$ cat config.mk
export PLATFORM = ihp-sg13g2
export DESIGN_NAME = lvds_frame_tx
export DESIGN_NICKNAME = d
export VERILOG_FILES = /design/src/rtl/lvds_frame_tx.sv
export SDC_FILE = /design/constraint.sdc
export NUM_CORES = 1
export LEC_CHECK = 0
export ABC_AREA = 1
export BUFFER_PORTS_ARGS = -buffer_cell sg13g2_buf_2
export CAP_MARGIN = 15
export CORE_MARGIN = 20
export CORE_UTILIZATION = 40
export DETAILED_ROUTE_END_ITERATION = 8
export GPL_TIMING_DRIVEN = 1
export PLACE_DENSITY = 0.6
export SLEW_MARGIN = 30
export SYNTH_ARGS = -nofsm -noshare
export SYNTH_HDL_FRONTEND = slang
export SYNTH_SLANG_ARGS = --single-unit
export TNS_END_PERCENT = 5
$ cat constraint.sdc
create_clock -name clk3 -period 5.34 [get_ports clk3]
set_input_delay 0.801 -clock clk3 [delete_from_list [all_inputs] [get_ports clk3]]
set_output_delay 0.801 -clock clk3 [all_outputs]
set_load 0.05 [all_outputs]
$ cat src/rtl/lvds_frame_tx.sv
// Output framer: pops hit records from the hit memory and emits
// HEADER / DATA... / TRAILER frames on a 24-bit LVDS word bus, with a
// fixed idle pattern and a forced idle gap between frames. Single clock (clk3).
module lvds_frame_tx #(
   parameter int unsigned DATASIZE   = 18,
   parameter int unsigned MAX_HITS   = 4096,
   parameter int unsigned GAP_CYCLES = 2,
   parameter logic [23:0] IDLE_WORD  = 24'h0AAAAA
) (
   input  logic                clk3,
   input  logic                sys_reset,
   input  logic                tx_enable,
   input  logic                mem_empty,
   output logic                mem_rd_en,
   input  logic [DATASIZE-1:0] mem_data,
   output logic [23:0]         LVDS,
   output logic                lvds_valid,
   output logic [15:0]         frame_id,
   output logic                busy
);

   typedef enum logic [1:0] {
      S_IDLE,
      S_DATA,
      S_GAP
   } state_t;

   localparam logic [12:0] MAX_HITS_C = 13'(MAX_HITS);
   localparam logic [3:0]  GAP_LAST   = 4'(GAP_CYCLES - 1);

   state_t      state_q, state_d;
   logic [23:0] lvds_q, lvds_d;
   logic        valid_q, valid_d;
   logic [15:0] frame_id_q, frame_id_d;
   logic [12:0] issued_q, issued_d;   // pops requested in this frame
   logic [12:0] cnt_q, cnt_d;         // DATA words emitted in this frame
   logic [8:0]  chk_q, chk_d;         // running XOR fold of emitted records
   logic [3:0]  gap_q, gap_d;         // idle words emitted since TRAILER
   logic        rd_pending_q;         // mem_data carries a record this cycle

   // Pop request: start-of-frame pop from IDLE, then keep popping while the
   // memory has data and the per-frame limit is not reached. Held low in reset.
   always_comb begin
      mem_rd_en = 1'b0;
      if (!sys_reset) begin
         if (state_q == S_IDLE) begin
            mem_rd_en = tx_enable & ~mem_empty;
         end else if (state_q == S_DATA) begin
            mem_rd_en = ~mem_empty & (issued_q < MAX_HITS_C);
         end
      end
   end

   // Next-state and output-word selection for the framing FSM.
   always_comb begin
      // NOTE: every variable gets a default first so no path can infer a latch.
      state_d    = state_q;
      lvds_d     = lvds_q;
      valid_d    = valid_q;
      frame_id_d = frame_id_q;
      cnt_d      = cnt_q;
      chk_d      = chk_q;
      gap_d      = gap_q;
      issued_d   = issued_q + {12'd0, mem_rd_en};

      unique case (state_q)
         S_IDLE: begin
            lvds_d  = IDLE_WORD;
            valid_d = 1'b0;
            if (tx_enable && !mem_empty) begin
               lvds_d  = {2'b01, 6'b0, frame_id_q};
               valid_d = 1'b1;
               state_d = S_DATA;
            end
         end
         S_DATA: begin
            if (rd_pending_q) begin
               // seq is the low nibble of the word index, taken before increment
               lvds_d = {2'b10, cnt_q[3:0], mem_data};
               cnt_d  = cnt_q + 13'd1;
               chk_d  = chk_q ^ mem_data[17:9] ^ mem_data[8:0];
            end else begin
               // No record arrived: pops stopped, so close the frame here.
               lvds_d  = {2'b11, chk_q, cnt_q};
               gap_d   = 4'd0;
               state_d = S_GAP;
            end
         end
         S_GAP: begin
            lvds_d  = IDLE_WORD;
            valid_d = 1'b0;
            if (gap_q == 4'd0) begin
               frame_id_d = frame_id_q + 16'd1;
               cnt_d      = 13'd0;
               chk_d      = 9'd0;
               issued_d   = 13'd0;
            end
            gap_d = gap_q + 4'd1;
            if (gap_q == GAP_LAST) begin
               state_d = S_IDLE;
            end
         end
         default: begin
            state_d = S_IDLE;
         end
      endcase
   end

   // State and output registers; reset abandons any frame in progress.
   always_ff @(posedge clk3 or posedge sys_reset) begin
      if (sys_reset) begin
         state_q      <= S_IDLE;
         lvds_q       <= IDLE_WORD;
         valid_q      <= 1'b0;
         frame_id_q   <= 16'd0;
         issued_q     <= 13'd0;
         cnt_q        <= 13'd0;
         chk_q        <= 9'd0;
         gap_q        <= 4'd0;
         rd_pending_q <= 1'b0;
      end else begin
         // NOTE: non-blocking so every register samples pre-edge values.
         state_q      <= state_d;
         lvds_q       <= lvds_d;
         valid_q      <= valid_d;
         frame_id_q   <= frame_id_d;
         issued_q     <= issued_d;
         cnt_q        <= cnt_d;
         chk_q        <= chk_d;
         gap_q        <= gap_d;
         rd_pending_q <= mem_rd_en;
      end
   end

   assign LVDS       = lvds_q;
   assign lvds_valid = valid_q;
   assign frame_id   = frame_id_q;
   assign busy       = (state_q != S_IDLE);

endmodule

=== Yosys cells after proc, flatten, opt, wreduce, memory -nomap -nowiden ===
Index checks and enable logic that the tools add are counted.

* Flip-flop bits (word level): 83
* Input bits: 22
* Word-level logic and storage cells: 61

* Add/sub/neg operators: 4
* Equality and inequality tests: 8
* Reductions and logical operators: 12
* Mux-type cells: 22
* Bitwise gates (word level): 5
* $lt $le $gt $ge: 1

{| class="wikitable"
|+ Operators by type and width
! kind !! count
|-
| $pmux 24 s3 || 1
|-
| $mux 13 || 4
|-
| $mux 23 || 2
|-
| $pmux 13 s2 || 1
|-
| $mux 9 || 2
|-
| $pmux 9 s2 || 1
|-
| $xor 9x9->9 || 2
|-
| $add 16x1->16 const B || 1
|-
| $add 13x1->13 || 1
|-
| $add 13x1->13 const B || 1
|-
| $lt 13x13->1 const B || 1
|-
| $ne 2x2->1 const B || 4
|-
| $pmux 4 s2 || 1
|-
| $mux 2 || 3
|-
| $pmux 2 s3 || 1
|-
| $reduce_and 3->1 || 2
|-
| $reduce_bool 2->1 || 3
|-
| $add 4x1->4 const B || 1
|-
| $eq 4x1->1 const B || 1
|-
| $logic_not 4->1 || 1
|-
| $mux 1 || 4
|-
| $mux 4 || 1
|-
| $reduce_and 2->1 || 2
|-
| $reduce_bool 3->1 || 1
|-
| other kinds (9) || 10
|}

=== Longest topological paths before layout ===
Gate-level depths: netlist of run 1.

* Word-level depth: 8
* Depth in mapped cells: 16

=== Worst setup path after synthesis of run 1 ===
OpenSTA, ideal clock, no wires.

* Path kind: input -> register
* From: input port sys_reset
* To: register issued_q[12]
* Arrival: 3.242 ns
* Data required time: 5.222 ns
* Cell stages on the path: 9
* Slack: 1.980 ns
* Setup time: 0.118 ns
* Path through: inv_1 > nand4_1 > nor3_2 > nand4_1 > nor3_2 > nand2_2 > nor2b_2 > nand3_1 > nor2b_1

* Word-level cells in the longest chain between the ends: 4

{| class="wikitable"
|+ RTL lines
! item !! RTL line !! RTL
|-
| from (decl) || 11 || <nowiki>input logic sys_reset,</nowiki>
|-
| $mux 1 * || 45 || <nowiki>if (!sys_reset) begin</nowiki>
|-
| $add 13x1->13 * || 64 || <nowiki>issued_d = issued_q + {12'd0, mem_rd_en};</nowiki>
|-
| $mux 13 || 92 || <nowiki>if (gap_q == 4'd0) begin</nowiki>
|-
| $mux 13 * || 66 || <nowiki>unique case (state_q)</nowiki>
|-
| via issued_d[12] || 35 || <nowiki>logic [12:0] issued_q, issued_d;</nowiki>
|-
| to (signal assigned) || 127 || <nowiki>issued_q <= issued_d;</nowiki>
|-
| to (decl) || 35 ||
|}

Mark *: on every way through the listed nets, which the timed path passes. The rest lies on a longest branch.
A chain may end at the register's enable or synchronous reset.

=== Worst setup path in the final report of run 1 ===
* From: input port sys_reset
* To: output port mem_rd_en

* Word-level cells in the longest chain between the ends: 1

{| class="wikitable"
|+ RTL lines
! item !! RTL line !! RTL
|-
| $mux 1 || 45 ||
|-
| to (decl) || 14 || <nowiki>output logic mem_rd_en,</nowiki>
|}

Every way passes these cells.

==> results of run 1 <==
-- metrics by stage --
step	std cells	util [%]	hold slack (ns)
finish	536	48.4	0.291
global placement	506	45.7	0.277
floorplan	422	-	0.263
global route	536	48.4	0.310
CTS	536	48.4	0.294
detailed placement	506	45.7	0.284
-- how the worst min path moves through the flow --
stage                     cells after the start       start  slack, ns         end
after detailed placement                      1    chk_q[7]       0.28    chk_q[7]
after global placement                        1    chk_q[4]       0.28    chk_q[4]
after global routing                          2  lvds_valid       0.31  lvds_valid
final                                         2    LVDS[20]       0.29    LVDS[20]
after floorplan                               1    chk_q[4]       0.26    chk_q[4]
after CTS                                     1    chk_q[7]       0.29    chk_q[7]
-- state kept, by name (all words and copies together), names as in the netlist --
register	cells
rd_pending_q	1
state_q	2
frame_id	16
chk_q	9
gap_q	4
lvds_valid	1
issued_q	13
LVDS	24
cnt_q	13
-- cell usage after synthesis (all sizes together) --
library cell,n,area [um^2]
nand2,52,396
a22oi,22,239
a21o,1,12.7
xnor2,12,174
and3,1,12.7
nand3b,1,12.7
xor2,18,261
inv,61,337
dfrbpq,83,4070
nor2b,14,145
a221oi,6,87.1
buf,13,102
nor3,27,259
a21oi,13,118
nand4,4,43.5
nor4,1,10.9
nor2,47,356
nand3,15,136
nand2b,1,9.07
o21ai,29,263
and4,1,14.5
-- worst max-delay path, delay by kind of cell --
kind / cells / cell delay, ns
AND/OR/NAND/NOR: 1 / 0.09
buffers and inverters: 5 / 0.59
-- kinds of logic after synthesis --
logic type      Yosys count
flops                    83
simple gates            164
buf+inv                  74
xor+xnor                 30
compound gates           71
-- power groups by stage --
stage                     logic (mW)  clock network (mW)  registers [mW]
after floorplan                0.205                   0            1.12
after global placement         0.376                   0            1.08
after detailed placement       0.378                   0            1.08
after CTS                      0.380               0.405            1.07
after global routing           0.413               0.431            1.08
final                          0.374               0.399            1.07
-- metal layers --
metal   share of wire (%)  up-vias
Metal5                  0        -
Metal4                1.6        0
Metal3                 46       36
Metal2                 52     1464
Metal1                  -     1671
-- area by class of cell --
class	instances	area [um^2]
inverters	61	337
flip-flops and latches	83	4070
fillers	1038	8790
clock buffers	17	392
multi-input cells	265	2550
repair buffers	97	820
clock inverters	13	70.8
==> flow_summary.ini, run 1 <==
[clock_network]
cts_buffer_depth = 2
cts-root-buf = sg13g2_buf_4
number_of_instances_resized_during_post_cts_repair = 0
clkSlewWorstSetupHoldPaths_ns = 0.03
number_of_buffers_created_by_cts = 17
holdBufCountCts = 0
cts_post_setup_buffers_inserted = 0
cts_tree = built
cts_sinks = 83
htreeDepth = 4
worst_skew_pair.late_latency_ns = 0.34

[power]
vdd_drop_max_v = 0.00715
power.total_mw = 1.84
pwr-share-comb_pct = 20.3
pwr-share-clk_pct = 21.7
internal_power_mw = 1.36
switchingPower_mw = 0.485
leakagePower_nw = 581
power.density_nw_per_um2 = 224
share_seq_of_total_power_pct = 58.0
swShare_pct = 26.3

[finish]
final_cell_area_um2 = 8240
final_cell_mix = 83 x sg13g2_dfrbpq_1, 71 x sg13g2_inv_1, 64 x sg13g2_buf_2
diodes = 0
layout.cells.most_common = sg13g2_dfrbpq_1
syn_to_final_growth_pct = 16.7
finalNetCount = 547
drive_above_1_share_pct = 18.8

[die]
die-area_um2 = 29900
die_width_um = 173
die_h_um = 173
placeableCoreArea_um2 = 17000
i_o_pins = 65
num_rows = 34
initial_utilization_pct = 41.4
tap-cell-count = 0

[synthesis]
combinational_family_with_the_most_area_after_synthesis = simple AND/OR/NAND/NOR gates
synthDistinctLibCells = 27
postSynthCellCount = 422
yosys_register_bits = 83
post_synthesis_net_count = 444
basic_gate_share_of_the_synthesized_area_counting_and_or_nand_and_nor_cells_pct = 19.8
portion_of_netlist_area_occupied_by_mux_cells_pct = 0
synth-compound-area-share_pct = 10.2
syn-mean-instance-area_um2 = 16.7
netlist_area_um2 = 7060
yosys.area_share.xor_xnor_pct = 6.17
synth-seq-area-share_pct = 57.6
synthesis.yosys.warnings = 1

[detailed_routing]
metal3WireLength_mm = 6.71
routedWlPerCell_um = 27.1
dr_total_vias = 3171
drtAntennaViolNets = 0
drt-vias-per-instance = 5.92
drc_violations_left = 0
drt_pre_antenna_iters = 4
detail_route.iter0.violations = 139
finalWirelength_mm = 14.5
dr_wl_metal4_um = 236
metal2Wirelength_mm = 7.58

[place]
dp_worst_setup_slack_ns = 2.92
placement.io_buffers = 64
postPlaceCellArea_um2 = 7770
detailed_place_hpwl_mm = 11.5
gp_congestion = 0.538

[sta]
timing.setup.tns_ns = 0
worst-slew-pin-transition_ns = 0.465
fmax_ghz = 0.439
grt_setup_unrepaired = false
final.min_clock_period_ns = 2.28
hold_viol = 0
report.final.slew_viol_count = 0
postLayoutSetupSlackWorst_ns = 3.06
timing.final.setup_violations = 0
fanout_violations = 1
max_slew_margin_pct = 81.4
share_of_the_clock_period_used_by_the_worst_path_pct = 42.7
final.setup_skew_ns = 0.00619

[outcome]
run_status = complete, but fails checks
failed_checks = fanout limit

[critical_path]
worst-setup-path-type = input port to output port
worst_setup_path_startpoint = sys_reset
setup.reg_to_reg.worst_slack_ns = 3.57
crit_path_cell_trace = buf_2 -> inv_1 -> buf_1 -> nand2_1 -> inv_1 -> buf_2
critPathArrivalTime_ns = 1.48
timing_endpoint_of_the_critical_path = mem_rd_en
maximum_fanout_along_the_worst_path = 7
reg2reg_depth = 12
worst_setup_path_end_kind = output port
cp_slowest_cell = sg13g2_buf_1
worstReg2RegStart = frame_id[1]
worst_path_max_stage_delay_ns = 0.21
regToRegEndpoint = frame_id[15]
worstPathRequired_ns = 4.54
critPathLaunchType = input port

[job]
max-cap-violations = 0

[global_route]
grt_util_all_layers_pct = 6.78
grt-ovfl-total = 0
global_route.usage.metal3_pct = 10.8
grtUsagemetal2_pct = 17.0
antenna_violations_before_repair = 0
gr-usage-metal4_pct = 0.0751
first_global_vias = 3322
grt_start_max_net_pins = 17
grt_first_pass_wirelength_mm = 22.7
top_usage_layer = Metal2

[hold_path]
holdCritPathClass = register to register
No activity file was read; power rests on OpenSTA's default activity.
==> run 2, diff against run 1 <==
--- a/config.mk
+++ b/config.mk
@@ -12,7 +12,7 @@
 export CORE_UTILIZATION = 40
 export DETAILED_ROUTE_END_ITERATION = 8
 export GPL_TIMING_DRIVEN = 1
-export PLACE_DENSITY = 0.6
+export PLACE_DENSITY = 0.62
 export SLEW_MARGIN = 30
 export SYNTH_ARGS = -nofsm -noshare
 export SYNTH_HDL_FRONTEND = slang
==> constraint.sdc (replaced) <==
create_clock -name clk3 -period 1.9 [get_ports clk3]
set_input_delay 0.285 -clock clk3 [delete_from_list [all_inputs] [get_ports clk3]]
set_output_delay 0.285 -clock clk3 [all_outputs]
set_load 0.05 [all_outputs]
==> run 2 against run 1 <==
The run still ends with fanout limit unresolved. Design area is 0.59% higher. Total power grew to 2.8 times the previous value. Count of clock-buffer cells in the layout stayed put. Core utilization is 0.29 points higher. Non-clock buffer count is 4 higher. Critical path type is now register to register. Highest routed layer unchanged.
==> flow_summary.ini, run 2 (synthesis results as in run 1) <==
[die]
num_rows = 34
die-area_um2 = 29900
die_width_um = 173
die_h_um = 173
placeableCoreArea_um2 = 17000
initial_utilization_pct = 41.4
i_o_pins = 65
tap-cell-count = 0

[sta]
fmax_ghz = 0.556
report.final.slew_viol_count = 0
max_slew_margin_pct = 90.3
final.min_clock_period_ns = 1.80
worst-slew-pin-transition_ns = 0.242
final.setup_skew_ns = 0.00388
fanout_violations = 1
share_of_the_clock_period_used_by_the_worst_path_pct = 94.6
timing.final.setup_violations = 0
grt_setup_unrepaired = true
hold_viol = 0

[global_route]
first_global_vias = 3379
grt_first_pass_wirelength_mm = 23.2
grt_util_all_layers_pct = 6.85
grt_start_max_net_pins = 17
grt-ovfl-total = 0
antenna_violations_before_repair = 0

[detailed_routing]
dr_total_vias = 3229
finalWirelength_mm = 14.7
routedWlPerCell_um = 27.3
detail_route.iter0.violations = 142
drc_violations_left = 0
drtAntennaViolNets = 0
drt_pre_antenna_iters = 4
drt-vias-per-instance = 5.98

[finish]
drive_above_1_share_pct = 19.3
max_reg_flops = 24
diodes = 0
nFillCells = 1024
finalNetCount = 551
multi_input_comb_area_um2 = 2570
final_cell_mix = 83 x sg13g2_dfrbpq_1, 70 x sg13g2_inv_1, 64 x sg13g2_buf_2
layout.cells.non_filler = 540
layout.cells.most_common = sg13g2_dfrbpq_1
syn_to_final_growth_pct = 17.4
seqCellArea_um2 = 4070

[place]
post-place-cells = 510
gp_congestion = 0.519
placement.io_buffers = 64
detailed_place_hpwl_mm = 11.7

[clock_network]
cts_sinks = 83
cts_post_setup_buffers_inserted = 0
cts_tree = built
cts-root-buf = sg13g2_buf_4
number_of_instances_resized_during_post_cts_repair = 0
clkSlewWorstSetupHoldPaths_ns = 0.04
cts_buffer_depth = 2
number_of_buffers_created_by_cts = 17
htreeDepth = 4
holdBufCountCts = 0
worst_skew_pair.late_latency_ns = 0.33

[critical_path]
worst_path_max_stage_delay_ns = 0.23
maximum_fanout_along_the_worst_path = 5
worst_path_dominant_cell_family = simple AND/OR/NAND/NOR gates
worst_setup_path_end_kind = register
cp.buffers_inverters = 0
worst-setup-path-type = register to register
crit_path_frequent_cell = sg13g2_nand2_1
critPathArrivalTime_ns = 2.01
critPathLaunchType = register
cp_slowest_cell = sg13g2_nand4_1
crit_path_cell_trace = nor2_1 -> nand2_1 -> nand2_1 -> nand4_1 -> nor3_2 -> nand4_1 -> nor3_2 -> nand4_1 -> nand2_1 -> nand2_1 -> nor2b_1
worstPathRequired_ns = 2.11

[power]
leakagePower_nw = 582
vdd_drop_max_v = 0.0224
power.density_nw_per_um2 = 627
power.total_mw = 5.20

[job]
max-cap-violations = 0

[outcome]
run_status = complete, but fails checks
failed_checks = fanout limit

[hold_path]
holdCritPathClass = input port to register
==> run 2: worst paths after layout <==
check,from,to,slack (ns),cells after the start
worst max-delay path,state_q[0],issued_q[12],0.10,11
worst min-delay path,mem_data[17],LVDS[17],0.20,4
worst max register to register,state_q[0],issued_q[12],0.10,11
worst min register to register,LVDS[16],LVDS[16],0.29,2
max in group asynchronous,sys_reset,LVDS[14],0.91,5
min in group asynchronous,sys_reset,issued_q[4],0.36,3
==> run 2: cell type report <==
class	count	share of cell area, %
Clock inverter	13	0.854
Inverter	61	4.14
Timing Repair Buffer	101	10.2
Multi-Input combinational cell	265	31.0
Clock buffer	17	4.73
Sequential cell	83	49.1
==> run 2: report_power, final <==
part | total, mW | switching, mW | internal [mW]
clock | 1.12 | 0.469 | 0.655
combinational | 1.07 | 0.748 | 0.319
sequential | 3.01 | 0.164 | 2.84
total | 5.20 | 1.38 | 3.82
==> run 2: worst register-to-register path: cells and delay by family, from the launching register on <==
family | cells | stage delay [ns]
and+or+nand+nor | 11 | 1.45
DFF | 1 | 0.22
==> run 2: stage by stage <==
step / worst slack (ns) / cell area, um^2 / util [%] / hold WS (ns) / setup TNS (ns)
4_1_cts: 0.114 / 8270 / 48.6 / 0.188 / 0
2_1_floorplan: 0.166 / 7060 / - / 0.263 / 0
3_5_place_dp: 0.0454 / 7810 / 45.9 / 0.283 / 0
5_1_grt: -0.0217 / 8290 / 48.7 / 0.189 / -0.0410
3_3_place_gp: 0.166 / 7810 / 45.9 / 0.279 / 0
6_report: 0.102 / 8290 / 48.7 / 0.201 / 0
==> run 2: metal layers <==
metal   part of all wire [%]  wire length (um)  vias to the layer above  global-route usage (%)
Metal1                     -                 -                     1673                       -
Metal2                    54              8020                     1520                    17.7
Metal3                    44              6520                       36                    10.6
Metal4                   1.3               187                        0                       0
Metal5                     0                 0                        -                       0
==> run 3, diff against run 2 <==
--- a/config.mk
+++ b/config.mk
@@ -5,7 +5,6 @@
 export SDC_FILE = /design/constraint.sdc
 export NUM_CORES = 1
 export LEC_CHECK = 0
-export ABC_AREA = 1
 export BUFFER_PORTS_ARGS = -buffer_cell sg13g2_buf_2
 export CAP_MARGIN = 15
 export CORE_MARGIN = 20
==> run 3 against run 2 <==
The flow still finishes with violations (fanout limit). Non-clock buffer count grew 4. Synthesized cell count increased by 4.7%. Critical path depth is 8 lower. Highest routed layer unchanged. Design area rose by 5.5%.
==> flow_summary.ini, run 3 <==
[outcome]
run_status = complete, but fails checks
failed_checks = fanout limit

[sta]
grt_setup_unrepaired = false
final.setup_skew_ns = 0.00528
hold_ws_ns = 0.222
report.final.slew_viol_count = 0
timing.final.setup_violations = 0
hold_viol = 0
max_slew_margin_pct = 85.9
timing.setup.tns_ns = 0
final.min_clock_period_ns = 1.39
fmax_ghz = 0.720
worst-slew-pin-transition_ns = 0.354
share_of_the_clock_period_used_by_the_worst_path_pct = 73.1
postLayoutSetupSlackWorst_ns = 0.512
fanout_violations = 1

[detailed_routing]
detail_route.iter0.violations = 154
drt_pre_antenna_iters = 4
drt-vias-per-instance = 5.86
drtAntennaViolNets = 0
dr_total_vias = 3206
drc_violations_left = 0
finalWirelength_mm = 14.6
routedWlPerCell_um = 26.8

[die]
placeableCoreArea_um2 = 18300
die-area_um2 = 31900
tap-cell-count = 0
die_width_um = 179
i_o_pins = 65
die_h_um = 179
initial_utilization_pct = 42.0
num_rows = 35

[clock_network]
cts_buffer_depth = 2
worst_skew_pair.late_latency_ns = 0.34
cts_post_setup_buffers_inserted = 0
cts_tree = built
holdBufCountCts = 0
clkSlewWorstSetupHoldPaths_ns = 0.04
cts-root-buf = sg13g2_buf_4
number_of_instances_resized_during_post_cts_repair = 0
htreeDepth = 4
cts_sinks = 83
number_of_buffers_created_by_cts = 17

[synthesis]
netlist_area_um2 = 7680
basic_gate_share_of_the_synthesized_area_counting_and_or_nand_and_nor_cells_pct = 20.0
synth_ff_type = sg13g2_dfrbpq_1
yosysTopAreaCellShare_pct = 53.0
synth.top_cells.by_count = 83 x sg13g2_dfrbpq_1, 58 x sg13g2_nor2_1, 43 x sg13g2_nand2_1, 43 x sg13g2_xnor2_1, 37 x sg13g2_o21ai_1
syn-mean-instance-area_um2 = 17.4
yosys.area_share.xor_xnor_pct = 10.8
portion_of_netlist_area_occupied_by_mux_cells_pct = 4.73
yosysMostFrequentCell = sg13g2_dfrbpq_1
synth-seq-area-share_pct = 53.0
postSynthCellCount = 442
largest_area_contributor_in_the_netlist = sg13g2_dfrbpq_1
synthesis.yosys.warnings = 1
post_synthesis_net_count = 464
yosys_register_bits = 83
synth-compound-area-share_pct = 6.38
synthDistinctLibCells = 30
combinational_family_with_the_most_area_after_synthesis = simple AND/OR/NAND/NOR gates
ys_top_cells_by_area = sg13g2_dfrbpq_1 53%, sg13g2_xnor2_1 8.1%, sg13g2_nor2_1 5.5%

[global_route]
grt_start_max_net_pins = 17
grt_util_all_layers_pct = 6.42
antenna_violations_before_repair = 0
grt-ovfl-total = 0
first_global_vias = 3316
grt_first_pass_wirelength_mm = 22.7

[critical_path]
cp.buffers_inverters = 2
worst_setup_path_end_kind = output port
critPathLaunchType = register
cp_slowest_cell = sg13g2_dfrbpq_1
critPathArrivalTime_ns = 1.10
worstPathRequired_ns = 1.62
worst-setup-path-type = register to output port
worst_path_max_stage_delay_ns = 0.27
maximum_fanout_along_the_worst_path = 7
worst_path_dominant_cell_family = buffers and inverters
crit_path_cell_trace = buf_1 -> or2_1 -> buf_2

[place]
postPlaceCellArea_um2 = 8280
gp_congestion = 0.485
detailed_place_hpwl_mm = 11.4
dp_worst_setup_slack_ns = 0.495
placement.io_buffers = 64

[finish]
drive_above_1_share_pct = 16.6
diodes = 0
final_cell_area_um2 = 8750
finalNetCount = 558
max_reg_flops = 24
layout.cells.most_common = sg13g2_dfrbpq_1
final_cell_mix = 83 x sg13g2_dfrbpq_1, 66 x sg13g2_buf_2, 58 x sg13g2_nor2_1
syn_to_final_growth_pct = 13.9

[power]
vdd_drop_max_v = 0.00507
power.density_nw_per_um2 = 624
leakagePower_nw = 633

[hold_path]
holdCritPathClass = input port to register

[job]
max-cap-violations = 0
[run 3: cell count changes after synthesis, sizes merged, moves of 12 or more]
cell   delta
a22oi    -22
xnor2    +31
nor3     -16
mux2     +20
buf      +17
nor2     +12
inv      -40
[run 3: path summary, 6_finish.rpt]
path	to	cells past startpoint	from	slack, ns
setup / recovery	busy	3	state_q[1]	0.51
min in group asynchronous	issued_q[2]	2	sys_reset	0.25
hold / removal	rd_pending_q	3	mem_empty	0.22
max in group asynchronous	frame_id[10]	4	sys_reset	1.13
setup reg to reg	issued_q[9]	5	state_q[1]	0.56
hold reg to reg	LVDS[23]	2	LVDS[23]	0.29
[run 3: metrics by stage]
step           util (%)  instances  power [mW]
3_3_place_gp       45.3        517        4.33
3_5_place_dp       45.3        517        4.36
5_1_grt            47.8        547        5.69
4_1_cts            47.8        547        5.50
2_1_floorplan         -        442        3.97
6_report           47.8        547        5.46
[run 3: cell families (layout without fill, tap and decap cells)]
kind of cell              count (synthesis)  count (layout)
AOI/OAI and AO/OA                        53              53
and+or+nand+nor                         178             178
DFF                                      83              83
buffers and inverters                    51             156
muxes                                    20              20
xor gates and xnor gates                 57              57
[run 3: cell type report]
| class | count | area [um^2] |
|---|---|---|
| Sequential cell | 83 | 4070 |
| Timing Repair Buffer | 105 | 882 |
| Inverter | 21 | 116 |
| Clock buffer | 17 | 392 |
| Multi-Input combinational cell | 308 | 3220 |
| Clock inverter | 13 | 70.8 |
| Fill cell | 1112 | 9540 |
[run 3: worst register-to-register path, delay by kind of cell (launching register included)]
family / cells / stage delay [ns]
xor gates and xnor gates: 1 / 0.15
and+or+nand+nor: 4 / 0.84
DFF: 1 / 0.24
[run 3: metal layers]
layer	up-vias	track usage (%)	routed length (um)
Metal5	-	0	0
Metal4	0	0	350
Metal3	48	10.4	6670
Metal2	1440	15.9	7620
Metal1	1718	-	-
[run 3: power by group]
group	switching [mW]	internal [mW]	total [mW]
registers	0.196	2.85	3.05
clock network	0.488	0.656	1.14
logic	0.801	0.460	1.26
